`config.mk`:
```
export PLATFORM = asap7
export DESIGN_NAME = camera_seq_ctrl
export DESIGN_NICKNAME = d
export VERILOG_FILES = /design/src/rtl/camera_seq_ctrl.sv
export SDC_FILE = /design/constraint.sdc
export NUM_CORES = 1
export LEC_CHECK = 0
export ABC_AREA = 1
export BUFFER_PORTS_ARGS = -buffer_cell BUFx2_ASAP7_75t_R
export CAP_MARGIN = 20
export CORE_ASPECT_RATIO = 1.25
export CORE_MARGIN = 2.5
export CORE_UTILIZATION = 45
export CORNER = BC
export CTS_CLUSTER_DIAMETER = 40
export CTS_CLUSTER_SIZE = 24
export DETAILED_ROUTE_END_ITERATION = 10
export GPL_TIMING_DRIVEN = 0
export PLACE_DENSITY = 0.69
export SLEW_MARGIN = 40
export SYNTH_ARGS = -nofsm -noshare
export SYNTH_HDL_FRONTEND = slang
export SYNTH_SLANG_ARGS = --single-unit
```
`constraint.sdc`:
```
# times in ps, capacitances in fF
create_clock -name clk -period 285 [get_ports clk]
set_input_delay 14.25 -clock clk [delete_from_list [all_inputs] [get_ports clk]]
set_output_delay 14.25 -clock clk [all_outputs]
set_load 1 [all_outputs]
```
`src/rtl/camera_seq_ctrl.sv`:
```
`default_nettype none
// ============================================================================
// Module   : camera_seq_ctrl
// Brief    : Parametrised frame sequencer for the pixel-array camera.
//            Runs ERASE -> EXPOSE -> per-row READ -> DONE, one frame per
//            init pulse or back-to-back in continuous mode. Owns the
//            user-adjustable exposure time.
// Options  : define CAM_ABORT_EN to add the abort input (mid-frame abort).
// Revision : 1.0 - initial release
// ============================================================================
module camera_seq_ctrl #(
    parameter int EXP_W     = 5,
    parameter int EXP_MIN   = 2,
    parameter int EXP_MAX   = 30,
    parameter int EXP_RST   = 15,
    parameter int N_ROWS    = 2,
    parameter int ERASE_CYC = 1,
    parameter int ADC_CYC   = 2
) (
    input  logic              clk,
    input  logic              rst,
    input  logic              init,
    input  logic              exp_increase,
    input  logic              exp_decrease,
    input  logic              mode_cont,
`ifdef CAM_ABORT_EN
    input  logic              abort,
`endif
    output logic [N_ROWS-1:0] nre,
    output logic              adc,
    output logic              expose,
    output logic              erase,
    output logic              busy,
    output logic              frame_done,
    output logic [EXP_W-1:0]  exp_time
);

    // One shared cycle counter covers erase, exposure and per-row read phases
    localparam int c_cnt_top = (EXP_MAX - 1 > ADC_CYC + 1) ?
                               ((EXP_MAX - 1 > ERASE_CYC - 1) ? EXP_MAX - 1 : ERASE_CYC - 1) :
                               ((ADC_CYC + 1 > ERASE_CYC - 1) ? ADC_CYC + 1 : ERASE_CYC - 1);
    localparam int c_cnt_raw = $clog2(c_cnt_top + 1);
    localparam int c_cnt_w   = (c_cnt_raw > EXP_W) ? c_cnt_raw : EXP_W;
    localparam int c_row_w   = (N_ROWS > 1) ? $clog2(N_ROWS) : 1;

    localparam logic [N_ROWS-1:0] c_nre_lsb  = N_ROWS'(1);
    localparam logic [N_ROWS-1:0] c_nre_idle = '1;

    typedef enum logic [2:0] {
        S_IDLE   = 3'd0,
        S_ERASE  = 3'd1,
        S_EXPOSE = 3'd2,
        S_READ   = 3'd3,
        S_DONE   = 3'd4
    } state_t;

    state_t              r_state;
    logic [c_cnt_w-1:0]  r_cnt;
    logic [c_row_w-1:0]  r_row;
    logic [N_ROWS-1:0]   r_nre;
    logic                r_adc;
    logic                r_expose;
    logic                r_erase;
    logic                r_busy;
    logic                r_frame_done;
    logic [EXP_W-1:0]    r_exp;

    logic                w_abort;
    logic [c_cnt_w-1:0]  w_exp_last;
    logic [c_row_w-1:0]  w_row_nxt;

`ifdef CAM_ABORT_EN
    assign w_abort = abort;
`else
    assign w_abort = 1'b0;
`endif

    // Last exposure cycle index and next row index, used by the sequencer
    assign w_exp_last = c_cnt_w'(r_exp) - c_cnt_w'(1);
    assign w_row_nxt  = r_row + c_row_w'(1);

    // Frame sequencer: state, counters, exposure setting and all outputs
    always_ff @(posedge clk or negedge rst) begin
        if (!rst) begin
            r_state      <= S_IDLE;
            r_cnt        <= '0;
            r_row        <= '0;
            r_nre        <= c_nre_idle;
            r_adc        <= 1'b0;
            r_expose     <= 1'b0;
            r_erase      <= 1'b0;
            r_busy       <= 1'b0;
            r_frame_done <= 1'b0;
            r_exp        <= EXP_W'(EXP_RST);
        end else begin
            case (r_state)
                S_IDLE: begin
                    if (init) begin
                        // exposure is frozen from the start edge onward
                        r_state <= S_ERASE;
                        r_erase <= 1'b1;
                        r_busy  <= 1'b1;
                        r_cnt   <= '0;
                    end else if (exp_increase && !exp_decrease) begin
                        if (r_exp < EXP_W'(EXP_MAX))
                            r_exp <= r_exp + EXP_W'(1);
                    end else if (exp_decrease && !exp_increase) begin
                        if (r_exp > EXP_W'(EXP_MIN))
                            r_exp <= r_exp - EXP_W'(1);
                    end
                end

                S_ERASE: begin
                    if (w_abort) begin
                        r_state <= S_IDLE;
                        r_erase <= 1'b0;
                        r_busy  <= 1'b0;
                        r_cnt   <= '0;
                    end else if (r_cnt == c_cnt_w'(ERASE_CYC - 1)) begin
                        r_state  <= S_EXPOSE;
                        r_erase  <= 1'b0;
                        r_expose <= 1'b1;
                        r_cnt    <= '0;
                    end else begin
                        r_cnt <= r_cnt + c_cnt_w'(1);
                    end
                end

                S_EXPOSE: begin
                    if (w_abort) begin
                        r_state  <= S_IDLE;
                        r_expose <= 1'b0;
                        r_busy   <= 1'b0;
                        r_cnt    <= '0;
                    end else if (r_cnt == w_exp_last) begin
                        r_state  <= S_READ;
                        r_expose <= 1'b0;
                        r_row    <= '0;
                        r_nre    <= ~c_nre_lsb;
                        r_cnt    <= '0;
                    end else begin
                        r_cnt <= r_cnt + c_cnt_w'(1);
                    end
                end

                S_READ: begin
                    if (w_abort) begin
                        r_state <= S_IDLE;
                        r_nre   <= c_nre_idle;
                        r_adc   <= 1'b0;
                        r_busy  <= 1'b0;
                        r_row   <= '0;
                        r_cnt   <= '0;
                    end else if (r_cnt == c_cnt_w'(ADC_CYC + 1)) begin
                        // row window finished; adc is already low here
                        r_cnt <= '0;
                        if (r_row == c_row_w'(N_ROWS - 1)) begin
                            r_state      <= S_DONE;
                            r_nre        <= c_nre_idle;
                            r_frame_done <= 1'b1;
                            r_row        <= '0;
                        end else begin
                            r_row <= w_row_nxt;
                            r_nre <= ~(c_nre_lsb << w_row_nxt);
                        end
                    end else begin
                        // adc is high on window cycles 1..ADC_CYC (0-based)
                        r_cnt <= r_cnt + c_cnt_w'(1);
                        r_adc <= (r_cnt < c_cnt_w'(ADC_CYC));
                    end
                end

                S_DONE: begin
                    r_frame_done <= 1'b0;
                    r_cnt        <= '0;
                    if (mode_cont) begin
                        r_state <= S_ERASE;
                        r_erase <= 1'b1;
                    end else begin
                        r_state <= S_IDLE;
                        r_busy  <= 1'b0;
                    end
                end

                default: begin
                    r_state      <= S_IDLE;
                    r_cnt        <= '0;
                    r_row        <= '0;
                    r_nre        <= c_nre_idle;
                    r_adc        <= 1'b0;
                    r_expose     <= 1'b0;
                    r_erase      <= 1'b0;
                    r_busy       <= 1'b0;
                    r_frame_done <= 1'b0;
                end
            endcase
        end
    end

    assign nre        = r_nre;
    assign adc        = r_adc;
    assign expose     = r_expose;
    assign erase      = r_erase;
    assign busy       = r_busy;
    assign frame_done = r_frame_done;
    assign exp_time   = r_exp;

endmodule
`default_nettype wire
```
---- Word-level counts from Yosys, hierarchy flattened ----
Cells that the tools add are included.
operators by class
  divide/modulo/power cells ............... 0
  bitwise gates (word level) .............. 8
  eq/ne operators ......................... 15
  shifts and indexed selects .............. 1
  magnitude comparators ................... 3
  $mul .................................... 0
  add/sub/neg operators ................... 4
  multiplexer cells ....................... 37
  reduce and logical (&&, ||, !) cells .... 22
operators by type and width
  kind                                                                          count
  5-bit 2-to-1 mux                                                              8
  5-bit one-hot mux with 4 select lines                                         1
  2-bit inequality test, second input constant                                  8
  3-bit 2-to-1 mux                                                              5
  3-bit one-hot mux with 5 select lines                                         1
  1-bit 2-to-1 mux                                                              12
  3-bit AND reduction                                                           4
  3-bit OR reduction                                                            4
  5-bit by 1-bit adder with 5-bit output, second input constant                 2
  5-bit AND reduction                                                           2
  1-bit one-hot mux with 3 select lines                                         3
  1-bit inverter                                                                7
  3-bit by 2-bit == test with 1-bit output, second input constant               2
  2-bit 2-to-1 mux                                                              3
  2-bit one-hot mux with 3 select lines                                         1
  5-bit by 2-bit == test with 1-bit output, second input constant               1
  5-bit == test                                                                 1
  5-bit by 2-bit > comparator with 1-bit output, second input constant          1
  5-bit zero test                                                               1
  5-bit by 2-bit less-than comparator with 1-bit output, second input constant  1
  5-bit less-than comparator, second input constant                             1
  5-bit by 1-bit subtractor with 5-bit output, second input constant            1
  1-bit one-hot mux with 2 select lines                                         2
  1-bit one-hot mux with 4 select lines                                         1
  14 further kinds                                                              17
storage, ports and cells
  bits in writable memories ............... 0
  ROM bits ................................ 0
  register bits after elaboration ......... 21
  memories ................................ 0
  word-level logic and storage cells ...... 100
  bits of input ports ..................... 6
  bits in latches ......................... 0

---- Longest topological paths before layout ----
Gate-level depths: netlist of run 1.
  depth in word-level cells ............... 6
  depth in mapped cells ................... 11

---- Worst setup path before layout of run 1 ----
Ideal clock, no wire load.
  kind .................................... register -> register
  from .................................... register r_state[0]
  to ...................................... register r_exp[4], in the netlist exp_time[4]
  required time ........................... 270.3 ps
  stages on the path, launching flop included .. 9
  setup slack ............................. 75.9 ps
  data arrival time ....................... 194.4 ps
  path through ............................ DFFASRHQNx1 -> AND2x2 -> AND3x4 -> INVx2 -> AOI21x1 -> AND2x2 -> OA21x2 -> NAND2x1 -> XOR2x2
on the way
  word-level cells in the longest chain between the ends .. 2
RTL lines
  what                                  RTL line  RTL
  start: declaration                    57        state_t r_state;
  start signal: assignment              85        r_state <= S_IDLE;
  start signal: assignment              100       r_state <= S_ERASE;
  start signal: assignment              115       r_state <= S_IDLE;
  3-bit zero test                       96        case (r_state)
  5-bit AND reduction (no source line)  -
  end signal: assignment                94        r_exp <= EXP_W'(EXP_RST);
  end signal: assignment                106       r_exp <= r_exp + EXP_W'(1);
  end signal: assignment                109       r_exp <= r_exp - EXP_W'(1);
  end: declaration                      66        logic [EXP_W-1:0] r_exp;
No other way between the ends.
A chain may end at the register's enable or synchronous reset.

---- Worst setup path after layout of run 1 ----
Ends and elaborated chain as after synthesis.

==> flow_summary.toml, run 1 <==
[yosys]
syn_inst = 180
syn_area_um2 = 23.3
ys_ff_latch = 21
yosysUniqueCellTypes = 32
synth_top_area_share_pct = 34.1
synthArstFlopShare_pct = 100
yosys_warnings = 1
syn_area_per_cell_um2 = 0.130
synthTopCellsByCount = "INVx1, DFFASRHQNx1, AO21x1"
ys.flop_type = "DFFASRHQNx1"
synth_top_area_cell = "DFFASRHQNx1"
yosysMostFrequentCell = "INVx1"
synthTopCellsByArea = "DFFASRHQNx1, INVx1, AO21x1"
yosysSeqAreaShare_pct = 34.1

[power]
ir_worst_vdd_uv = 5300
combPwrFrac_pct = 71.7
p_clk_share_pct = 5.4
switchingPower_mw = 0.462
p_seq_share_pct = 22.9
cellPowerDensity_mw_per_mm2 = 35000
leakagePower_nw = 14.3
swShare_pct = 47.5
p_int_mw = 0.510

[global_route]
grt_pass1_wl_um = 689
grt_pass1_vias = 1503
grt_use_total_pct = 3.49
use_m4_pct = 1.08
use_m3_pct = 7.38
grt.m2_usage_pct = 7.05
grt_max_degree = 16
busiest_layer = "M3"
grt.overflow.total = 0

[detailed_routing]
postRouteAntennaNets = 0
wire_per_inst_um = 1.43
dr_wl_m3_um = 208
drc_errors = 0
firstDrtPassIters = 2
via_per_inst = 5.40
wl_m2_um = 158
m4_wirelength_um = 22
drt-initial-drc-count = 17
num_vias = 1535
drt_wl_total_um = 407

[finish]
syn_to_final_growth_pct = 19.1
ff_latch_area_um2 = 7.96
layout.cells.non_filler = 284
n_fill_cell = 286
drive_gt1_share_pct = 28.8
nets = 233
diodes = 0
multi_input_comb_area_um2 = 12.9

[clocking]
clkSinkCount = 21
clockBufferDepth = 2
cts_buffers = 3
cts_root_buffer = "BUFx2"
insertion_delay_ps = 35
path_clk_slew_ps = 26
cts_tree = "done"
cts_resized = 0
htreeDepth = 1

[outcome]
status = "complete, no violations"

[placed_design]
gp_congestion = 0.488
dp_hpwl_um = 334
dp_cells = 275
io_buffers = 17
post-place-ws_ps = 63.1

[sta]
setup_ws_ps = 55.9
period_needed_ps = 229
hold_viol_final = 0
fmax_mhz = 4360
finClkSkew_ps = 3.02
setup_tns_ps = 0
rsz0062_at_grt = "false"
slew_viol_final = 0
max_slew_margin_pct = 84.2
setup_viol = 0
post-route-period-util_pct = 80.4
max_slew.worst_pin.slew_ps = 50.5

[floorplan]
coreArea_um2 = 49.9
fp.dieW_um = 11.4
io_pins = 18
placementRows = 29
design.die.area_um2 = 149
die_y_um = 13.1
initial_core_util_pct = 46.8

[min_path]
hp-class = "input pin to flip-flop"
hold_path_depth = 4

[critical_path]
crit_path_end_kind = "flip-flop"
r2r_cells = 8
path_max_fanout = 7
cp.required_ps = 308
worst_ep_arrival_time_ps = 252
criticalPathCategory = "flip-flop to flip-flop"
startpoint_type = "flip-flop"

[run]
drv_cap = 0
worst paths after layout:
path | to | slack (ps) | start
setup / recovery | exp_time[4] | 56 | r_state[0]
hold / removal | exp_time[3] | 4 | exp_decrease
setup reg to reg | exp_time[4] | 56 | r_state[0]
hold reg to reg | nre[1] | 39 | nre[1]
max in group asynchronous | r_cnt[2] | 227 | rst
min in group asynchronous | nre[1] | 11 | rst
critical path, stage by stage, from the launching register on:
cell,delay (ps)
DFFASRHQNx1,60
AND2x2,26
AND3x4,24
INVx2,14
AOI21x1,16
AND2x2,24
OA21x2,18
NAND2x1,7
XOR2x2,24
cell families after synthesis:
| group | after synthesis | share of synthesized area (%) |
|---|---|---|
| AOI/OAI and AO/OA | 42 | 19.4 |
| and+or+nand+nor | 60 | 28.4 |
| other | 1 | 0.187 |
| DFF | 21 | 34.1 |
| buffers and inverters | 45 | 10.2 |
| xor gates and xnor gates | 11 | 7.68 |
registers in the layout (all words and copies together) (netlist names):
| name | cells |
|---|---|
| r_row | 1 |
| busy | 1 |
| r_state | 3 |
| adc | 1 |
| erase | 1 |
| expose | 1 |
| exp_time | 5 |
| frame_done | 1 |
| nre | 2 |
| r_cnt | 5 |
power by group through the flow:
stage,Combinational [mW],Sequential (mW),Clock [mW]
detailed placement,0.702,0.226,0
global placement,0.699,0.226,0
finish,0.697,0.223,0.0528
CTS,0.705,0.223,0.0553
global route,0.737,0.227,0.0578
floorplan,0.619,0.220,0
cell usage in the layout (no fill, tap or decap), types with 7 or more instances in the layout:
master / Yosys / final
DFFASRHQNx1: 21 / 21
NOR2x1: 10 / 10
NAND2x1: 10 / 10
AO21x1: 15 / 15
BUFx2: 1 / 27
TIEHIx1: 1 / 21
AND2x2: 7 / 7
OAI21x1: 7 / 7
OA21x2: 7 / 7
INVx1: 37 / 37
AND3x1: 11 / 11
per-stage QoR:
stage,hold slack [ps],power [mW],area (um2),util [%]
2_1_floorplan,-11.5,0.840,24.2,-
3_3_place_gp,27.4,0.925,27.1,54.4
3_5_place_dp,27.4,0.929,27.1,54.4
4_1_cts,2.72,0.984,27.8,55.7
5_1_grt,2.54,1.02,27.8,55.7
6_report,3.82,0.973,27.8,55.7
final cells by class:
class                           count  area share, %
Multi-Input combinational cell    113           46.6
Sequential cell                    21           28.6
Inverter                           41           6.76
Tap cell                           58           6.08
Timing Repair Buffer               22           5.77
Tie cell                           21           3.30
Buffer                              4           1.84
Clock buffer                        4           1.05
layer usage:
layer | vias up | share of wire (%)
M1 | 645 | -
M2 | 821 | 39
M3 | 50 | 51
M4 | 19 | 5.4
M5 | 0 | 4.4
M6 | 0 | 0
M7 | - | 0
repair_timing:
action	4_1_cts	5_1_grt
setup buffers	0	0
hold buffers	5	0
hold endpoints to repair	22	0
No activity file was read; power rests on OpenSTA's default activity.
==> run 2: changes to the inputs <==
--- a/config.mk
+++ b/config.mk
@@ -5,7 +5,7 @@
 export SDC_FILE = /design/constraint.sdc
 export NUM_CORES = 1
 export LEC_CHECK = 0
-export ABC_AREA = 1
+export ABC_AREA = 0
 export BUFFER_PORTS_ARGS = -buffer_cell BUFx2_ASAP7_75t_R
 export CAP_MARGIN = 20
 export CORE_ASPECT_RATIO = 1.25
@@ -16,7 +16,7 @@
 export CTS_CLUSTER_SIZE = 24
 export DETAILED_ROUTE_END_ITERATION = 10
 export GPL_TIMING_DRIVEN = 0
-export PLACE_DENSITY = 0.69
+export PLACE_DENSITY = 0.72
 export SLEW_MARGIN = 40
 export SYNTH_ARGS = -nofsm -noshare
 export SYNTH_HDL_FRONTEND = slang
==> constraint.sdc (replaced) <==
# times in ps, capacitances in fF
create_clock -name clk -period 210 [get_ports clk]
set_input_delay 10.5 -clock clk [delete_from_list [all_inputs] [get_ports clk]]
set_output_delay 10.5 -clock clk [all_outputs]
set_load 1 [all_outputs]
==> run 2 against run 1 <==
The run now ends with negative setup slack unresolved. Non-clock buffer count rose by 22. Count of clock-buffer cells in the layout did not move. Largest cell class unchanged. Total power fell by 2.8%. Maximum frequency rose by 7.0%. Area after synthesis fell by 7.1%. Largest power group unchanged. Worst hold slack improved by 3.9 ps. Critical path type unchanged.
==> flow_summary.toml, run 2 <==
[detailed_routing]
drc_errors = 0
num_vias = 1584
firstDrtPassIters = 2
dr_wl_m3_um = 213
dr.max_layer_used = "M5"
postRouteAntennaNets = 0
wl_m2_um = 159
via_per_inst = 5.64
m4_wirelength_um = 31
drt_wl_total_um = 414
drt-initial-drc-count = 18
wire_per_inst_um = 1.47

[clocking]
clockBufferDepth = 2
cts_root_buffer = "BUFx2"
cts_buffers = 3
insertion_delay_ps = 34
path_clk_slew_ps = 26
htreeDepth = 1
clkSinkCount = 21
cts_tree = "done"

[floorplan]
placementRows = 28
coreArea_um2 = 46.5
fp.dieW_um = 11.2
die_y_um = 12.8
initial_core_util_pct = 46.6
design.die.area_um2 = 143
io_pins = 18

[yosys]
synthTopCellsByCount = "INVx1, DFFASRHQNx1"
syn_inst = 162
ys.flop_type = "DFFASRHQNx1"
yosys_warnings = 1
synthArstFlopShare_pct = 100
syn_area_um2 = 21.7
syn_area_per_cell_um2 = 0.134
yosysUniqueCellTypes = 35
synth_top_area_share_pct = 36.7
ys_ff_latch = 21
yosysSeqAreaShare_pct = 36.7
yosysMostFrequentCell = "INVx1"
synth_top_area_cell = "DFFASRHQNx1"
synthTopCellsByArea = "DFFASRHQNx1, XNOR2x2, INVx1"

[sta]
period_needed_ps = 214
setup_viol = 1
rsz0062_at_grt = "true"
holdWs_ps = 7.69
hold_viol_final = 0
slew_viol_final = 0
setup_ws_ps = -4.20
max_slew_margin_pct = 83.9
max_slew.worst_pin.slew_ps = 51.5
post-route-period-util_pct = 102
finClkSkew_ps = 2.40
fmax_mhz = 4670

[critical_path]
crit_slowest_cell = "DFFASRHQNx1"
crit_path_end_kind = "flip-flop"
startpoint_type = "flip-flop"
cp_top_family = "compound AO/OA/AOI/OAI gates"
worst_ep_arrival_time_ps = 237
path_depth = 7
cp.required_ps = 233
r2r_cells = 7
slowest_delay_ps = 45
crit_buf_inv = 1
path_max_fanout = 8
criticalPathCategory = "flip-flop to flip-flop"
worstPathCellList = "BUFx6f > XOR2x2 > OR3x1 > AO221x2 > AO211x2 > AND4x1 > OA22x2"

[power]
finalPower_mw = 0.945
cellPowerDensity_mw_per_mm2 = 34300
leakagePower_nw = 16.2
ir_worst_vdd_uv = 5350

[finish]
drive_gt1_share_pct = 42.2
nets = 232
layout_commonest_cell = "BUFx2"
stdcell_area_um2 = 27.6
diodes = 0
syn_to_final_growth_pct = 27.2
layout_common_cells = "BUFx2, INVx1, DFFASRHQNx1, TIEHIx1, BUFx3"

[outcome]
violations = "negative setup slack"
status = "complete, but fails checks"

[placed_design]
gp_congestion = 0.496
placedInstanceArea_um2 = 25.4
dp_hpwl_um = 303
post-place-ws_ps = -2.43
io_buffers = 17

[global_route]
grt_use_total_pct = 3.60
grt.overflow.total = 0
grt_pass1_vias = 1421
grt_pass1_wl_um = 685
grt_max_degree = 16

[min_path]
hp-class = "input pin to async pin"

[run]
drv_cap = 0
==> run 2: cell types whose count changed in the layout (fill, tap and decap cells not counted), moves of 5 or more <==
cell     change
BUFx3       +16
INVx1       -10
AO21x1       -6
OAI21x1      -5
NOR2x1       -7
XNOR2x2      +6
OR3x1        +7
==> run 2: routing by layer <==
metal  GRT usage [%]  up-vias
M5              1.30        0
M6                 0        0
M1                 -      651
M7                 0        -
M4             0.877        9
M2              8.04      865
M3              7.22       59
==> run 2: final cells by class <==
cell class | count | area [um2]
clock buffers | 4 | 0.292
tie cells | 21 | 0.919
repair buffers | 39 | 3.08
flip-flops and latches | 21 | 7.96
well taps | 56 | 1.63
plain buffers | 9 | 1.05
inverters | 28 | 1.24
fillers | 263 | 19.0
multi-input cells | 103 | 11.4
==> run 2: kinds of logic (layout without fill, tap and decap cells) <==
family | Yosys count | after routing | share of synthesized area, %
buffers and inverters | 37 | 80 | 10.5
XOR/XNOR | 13 | 13 | 9.68
AO/OA/AOI/OAI | 40 | 40 | 21.5
other | 1 | 21 | 0.202
flip-flops | 21 | 21 | 36.7
AND/OR/NAND/NOR | 50 | 50 | 21.5
==> run 2: path summary, 6_finish.rpt <==
path	startpoint	slack [ps]	end
max in group asynchronous	rst	155	r_cnt[3]
worst min-delay path	rst	8	nre[1]
worst max register to register	exp_time[1]	-4	r_cnt[4]
min in group clk	init	12	busy
worst min register to register	frame_done	47	frame_done
worst max-delay path	exp_time[1]	-4	r_cnt[4]
==> run 2: power by group <==
part / internal (mW) / leakage, nW / switching [mW]
logic: 0.333 / 13.6 / 0.287
clock network: 0.0255 / 0.174 / 0.0455
registers: 0.213 / 2.48 / 0.0417
total: 0.571 / 16.2 / 0.374
==> run 2: timing repair <==
item	in CTS	in global routing
setup buffers	13	3
pin swaps	7	2
hold endpoints to repair	22	0
setup endpoints to repair	5	5
hold buffers	6	0
resized for setup	0	2
==> run 2: worst reg2reg max path, stage by stage, from the launching register on <==
cell	delay [ps]
DFFASRHQNx1	45
BUFx6f	17
XOR2x2	27
OR3x1	12
AO221x2	27
AO211x2	32
AND4x1	25
OA22x2	17
==> run 2: per-stage QoR <==
stage                     std cells  utilization [%]  setup TNS (ps)
after global routing            281             59.3           -12.9
after floorplan                 182                -               0
after global placement          255             54.6           -2.61
after detailed placement        255             54.6           -3.41
after CTS                       278             58.6           -2.44
final                           281             59.3           -4.20
==> run 3: changes to the inputs <==
--- a/config.mk
+++ b/config.mk
@@ -8,15 +8,18 @@
 export ABC_AREA = 0
 export BUFFER_PORTS_ARGS = -buffer_cell BUFx2_ASAP7_75t_R
 export CAP_MARGIN = 20
+export CELL_PAD_IN_SITES_DETAIL_PLACEMENT = 1
+export CELL_PAD_IN_SITES_GLOBAL_PLACEMENT = 1
 export CORE_ASPECT_RATIO = 1.25
 export CORE_MARGIN = 2.5
-export CORE_UTILIZATION = 45
+export CORE_UTILIZATION = 42
 export CORNER = BC
 export CTS_CLUSTER_DIAMETER = 40
 export CTS_CLUSTER_SIZE = 24
 export DETAILED_ROUTE_END_ITERATION = 10
 export GPL_TIMING_DRIVEN = 0
-export PLACE_DENSITY = 0.72
+export PLACE_DENSITY_LB_ADDON = 0.1
+export REMOVE_ABC_BUFFERS = 1
 export SLEW_MARGIN = 40
 export SYNTH_ARGS = -nofsm -noshare
 export SYNTH_HDL_FRONTEND = slang
==> run 3 against run 2 <==
The run still ends with negative setup slack unresolved. Cell count unchanged. Register-to-register slack about the same. Count of clock-buffer cells in the layout unchanged. Sequential share of layout area increased by 0.29 points. Non-clock buffer count decreased by 2. Worst hold slack got worse by 1.7 ps. Utilization decreased by 4.5 points. Routed wire length increased by 20%. Die area increased by 4.1%. Clock skew increased by 0.74 ps. Critical endpoint unchanged. Highest routed layer unchanged.
==> flow_summary.toml, run 3 (same netlist as run 2, synthesis figures left out) <==
[finish]
layout_commonest_cell = "INVx1"
syn_to_final_growth_pct = 26.0
drive_gt1_share_pct = 41.3
layout.cells.non_filler = 281
diodes = 0
utilization_pct = 54.7
stdcell_area_um2 = 27.3
layout_common_cells = "INVx1, BUFx2, DFFASRHQNx1, TIEHIx1, BUFx3"
nets = 230

[min_path]
hp-class = "input pin to async pin"

[sta]
hold_viol_final = 0
setup_ws_ps = -3.30
max_slew_margin_pct = 83.7
setup_tns_ps = -13.2
fmax_mhz = 4690
rsz0062_at_grt = "true"
setup_viol = 6
post-route-period-util_pct = 102
slew_viol_final = 0
period_needed_ps = 213
finClkSkew_ps = 3.14
max_slew.worst_pin.slew_ps = 52.2

[floorplan]
die_y_um = 13.0
placementRows = 29
initial_core_util_pct = 43.5
fp.dieW_um = 11.4
design.die.area_um2 = 149
io_pins = 18
coreArea_um2 = 49.9

[critical_path]
path_max_fanout = 8
worst_ep_arrival_time_ps = 237
startpoint_type = "flip-flop"
slowest_delay_ps = 47
worstPathCellList = "BUFx6f > XOR2x2 > OR3x1 > AO221x2 > AO211x2 > AND4x1 > OA22x2"
crit_slowest_cell = "DFFASRHQNx1"
crit_path_end_kind = "flip-flop"
rrSetupSlack_ps = -3
cp.required_ps = 233
criticalPathCategory = "flip-flop to flip-flop"

[global_route]
grt_pass1_wl_um = 803
grt_use_total_pct = 4.12
grt.overflow.total = 0
grt_pass1_vias = 1627
grt_max_degree = 16

[placed_design]
placedInstanceArea_um2 = 24.4
io_buffers = 17
gp_congestion = 0.513
dp_cells = 248
post-place-ws_ps = -38.2
dp_hpwl_um = 351

[detailed_routing]
firstDrtPassIters = 2
drc_errors = 0
num_vias = 1641
drt-initial-drc-count = 15
via_per_inst = 5.84
postRouteAntennaNets = 0
drt_wl_total_um = 495
wire_per_inst_um = 1.76

[outcome]
status = "complete, but fails checks"
violations = "negative setup slack"

[clocking]
cts_buffers = 3
insertion_delay_ps = 36
htreeDepth = 1
cts_tree = "done"
clkSinkCount = 21
path_clk_slew_ps = 27
clockBufferDepth = 2
cts_root_buffer = "BUFx2"

[power]
leakagePower_nw = 16.1
cellPowerDensity_mw_per_mm2 = 34700
ir_worst_vdd_uv = 5750

[run]
drv_cap = 0
-- run 3: path summary, 6_finish.rpt --
path                                     to        start  depth (start not counted)
worst max register to register     r_cnt[4]  exp_time[1]                          7
worst min-delay path            exp_time[2]          rst                          4
max in group asynchronous          r_cnt[0]          rst                          5
worst max-delay path               r_cnt[4]  exp_time[1]                          7
min in group clk                       busy         init                          4
worst min register to register   frame_done   frame_done                          2
-- run 3: cell type report --
type / count / area (um2)
inverter: 28 / 1.22
tap: 58 / 1.69
sequential: 21 / 7.96
multi-input combinational: 103 / 11.4
timing repair buffer: 46 / 3.81
clock buffer: 4 / 0.292
tie: 21 / 0.919
fill: 385 / 22.6
-- run 3: what timing repair did --
action / CTS / global route
hold buffers: 6 / 0
hold endpoints to repair: 22 / 0
endpoints found under the setup margin: 15 / 7
pin swaps: 1 / 3
gates resized for setup: 0 / 1
setup buffers: 18 / 5
-- run 3: per-stage QoR --
step	total power, mW	hold WS [ps]
5_1_grt	0.984	6.61
2_1_floorplan	0.713	-15.3
6_report	0.948	5.97
4_1_cts	0.932	5.38
3_5_place_dp	0.799	23.2
3_3_place_gp	0.786	22.9
-- run 3: worst max-delay path: cells and delay by family (launching register included) --
kind | cells | cell delay [ps]
compound gates | 3 | 72
buf+inv | 1 | 17
flops | 1 | 47
simple gates | 2 | 37
xor+xnor | 1 | 26
-- run 3: routing by layer --
metal / wire, um / part of all wire, % / GRT usage (%) / vias up
M1: - / - / - / 646
M2: 169 / 34 / 7.60 / 925
M3: 285 / 58 / 9.96 / 59
M4: 32 / 6.5 / 1.26 / 11
M5: 7 / 1.4 / 0.831 / 0
M6: 0 / 0 / 0 / 0
M7: 0 / 0 / 0 / -
-- run 3: power breakdown --
group	switching (mW)	internal, mW	leakage, nW
combinational	0.280	0.324	13.4
clock	0.0472	0.0256	0.174
sequential	0.0580	0.213	2.48
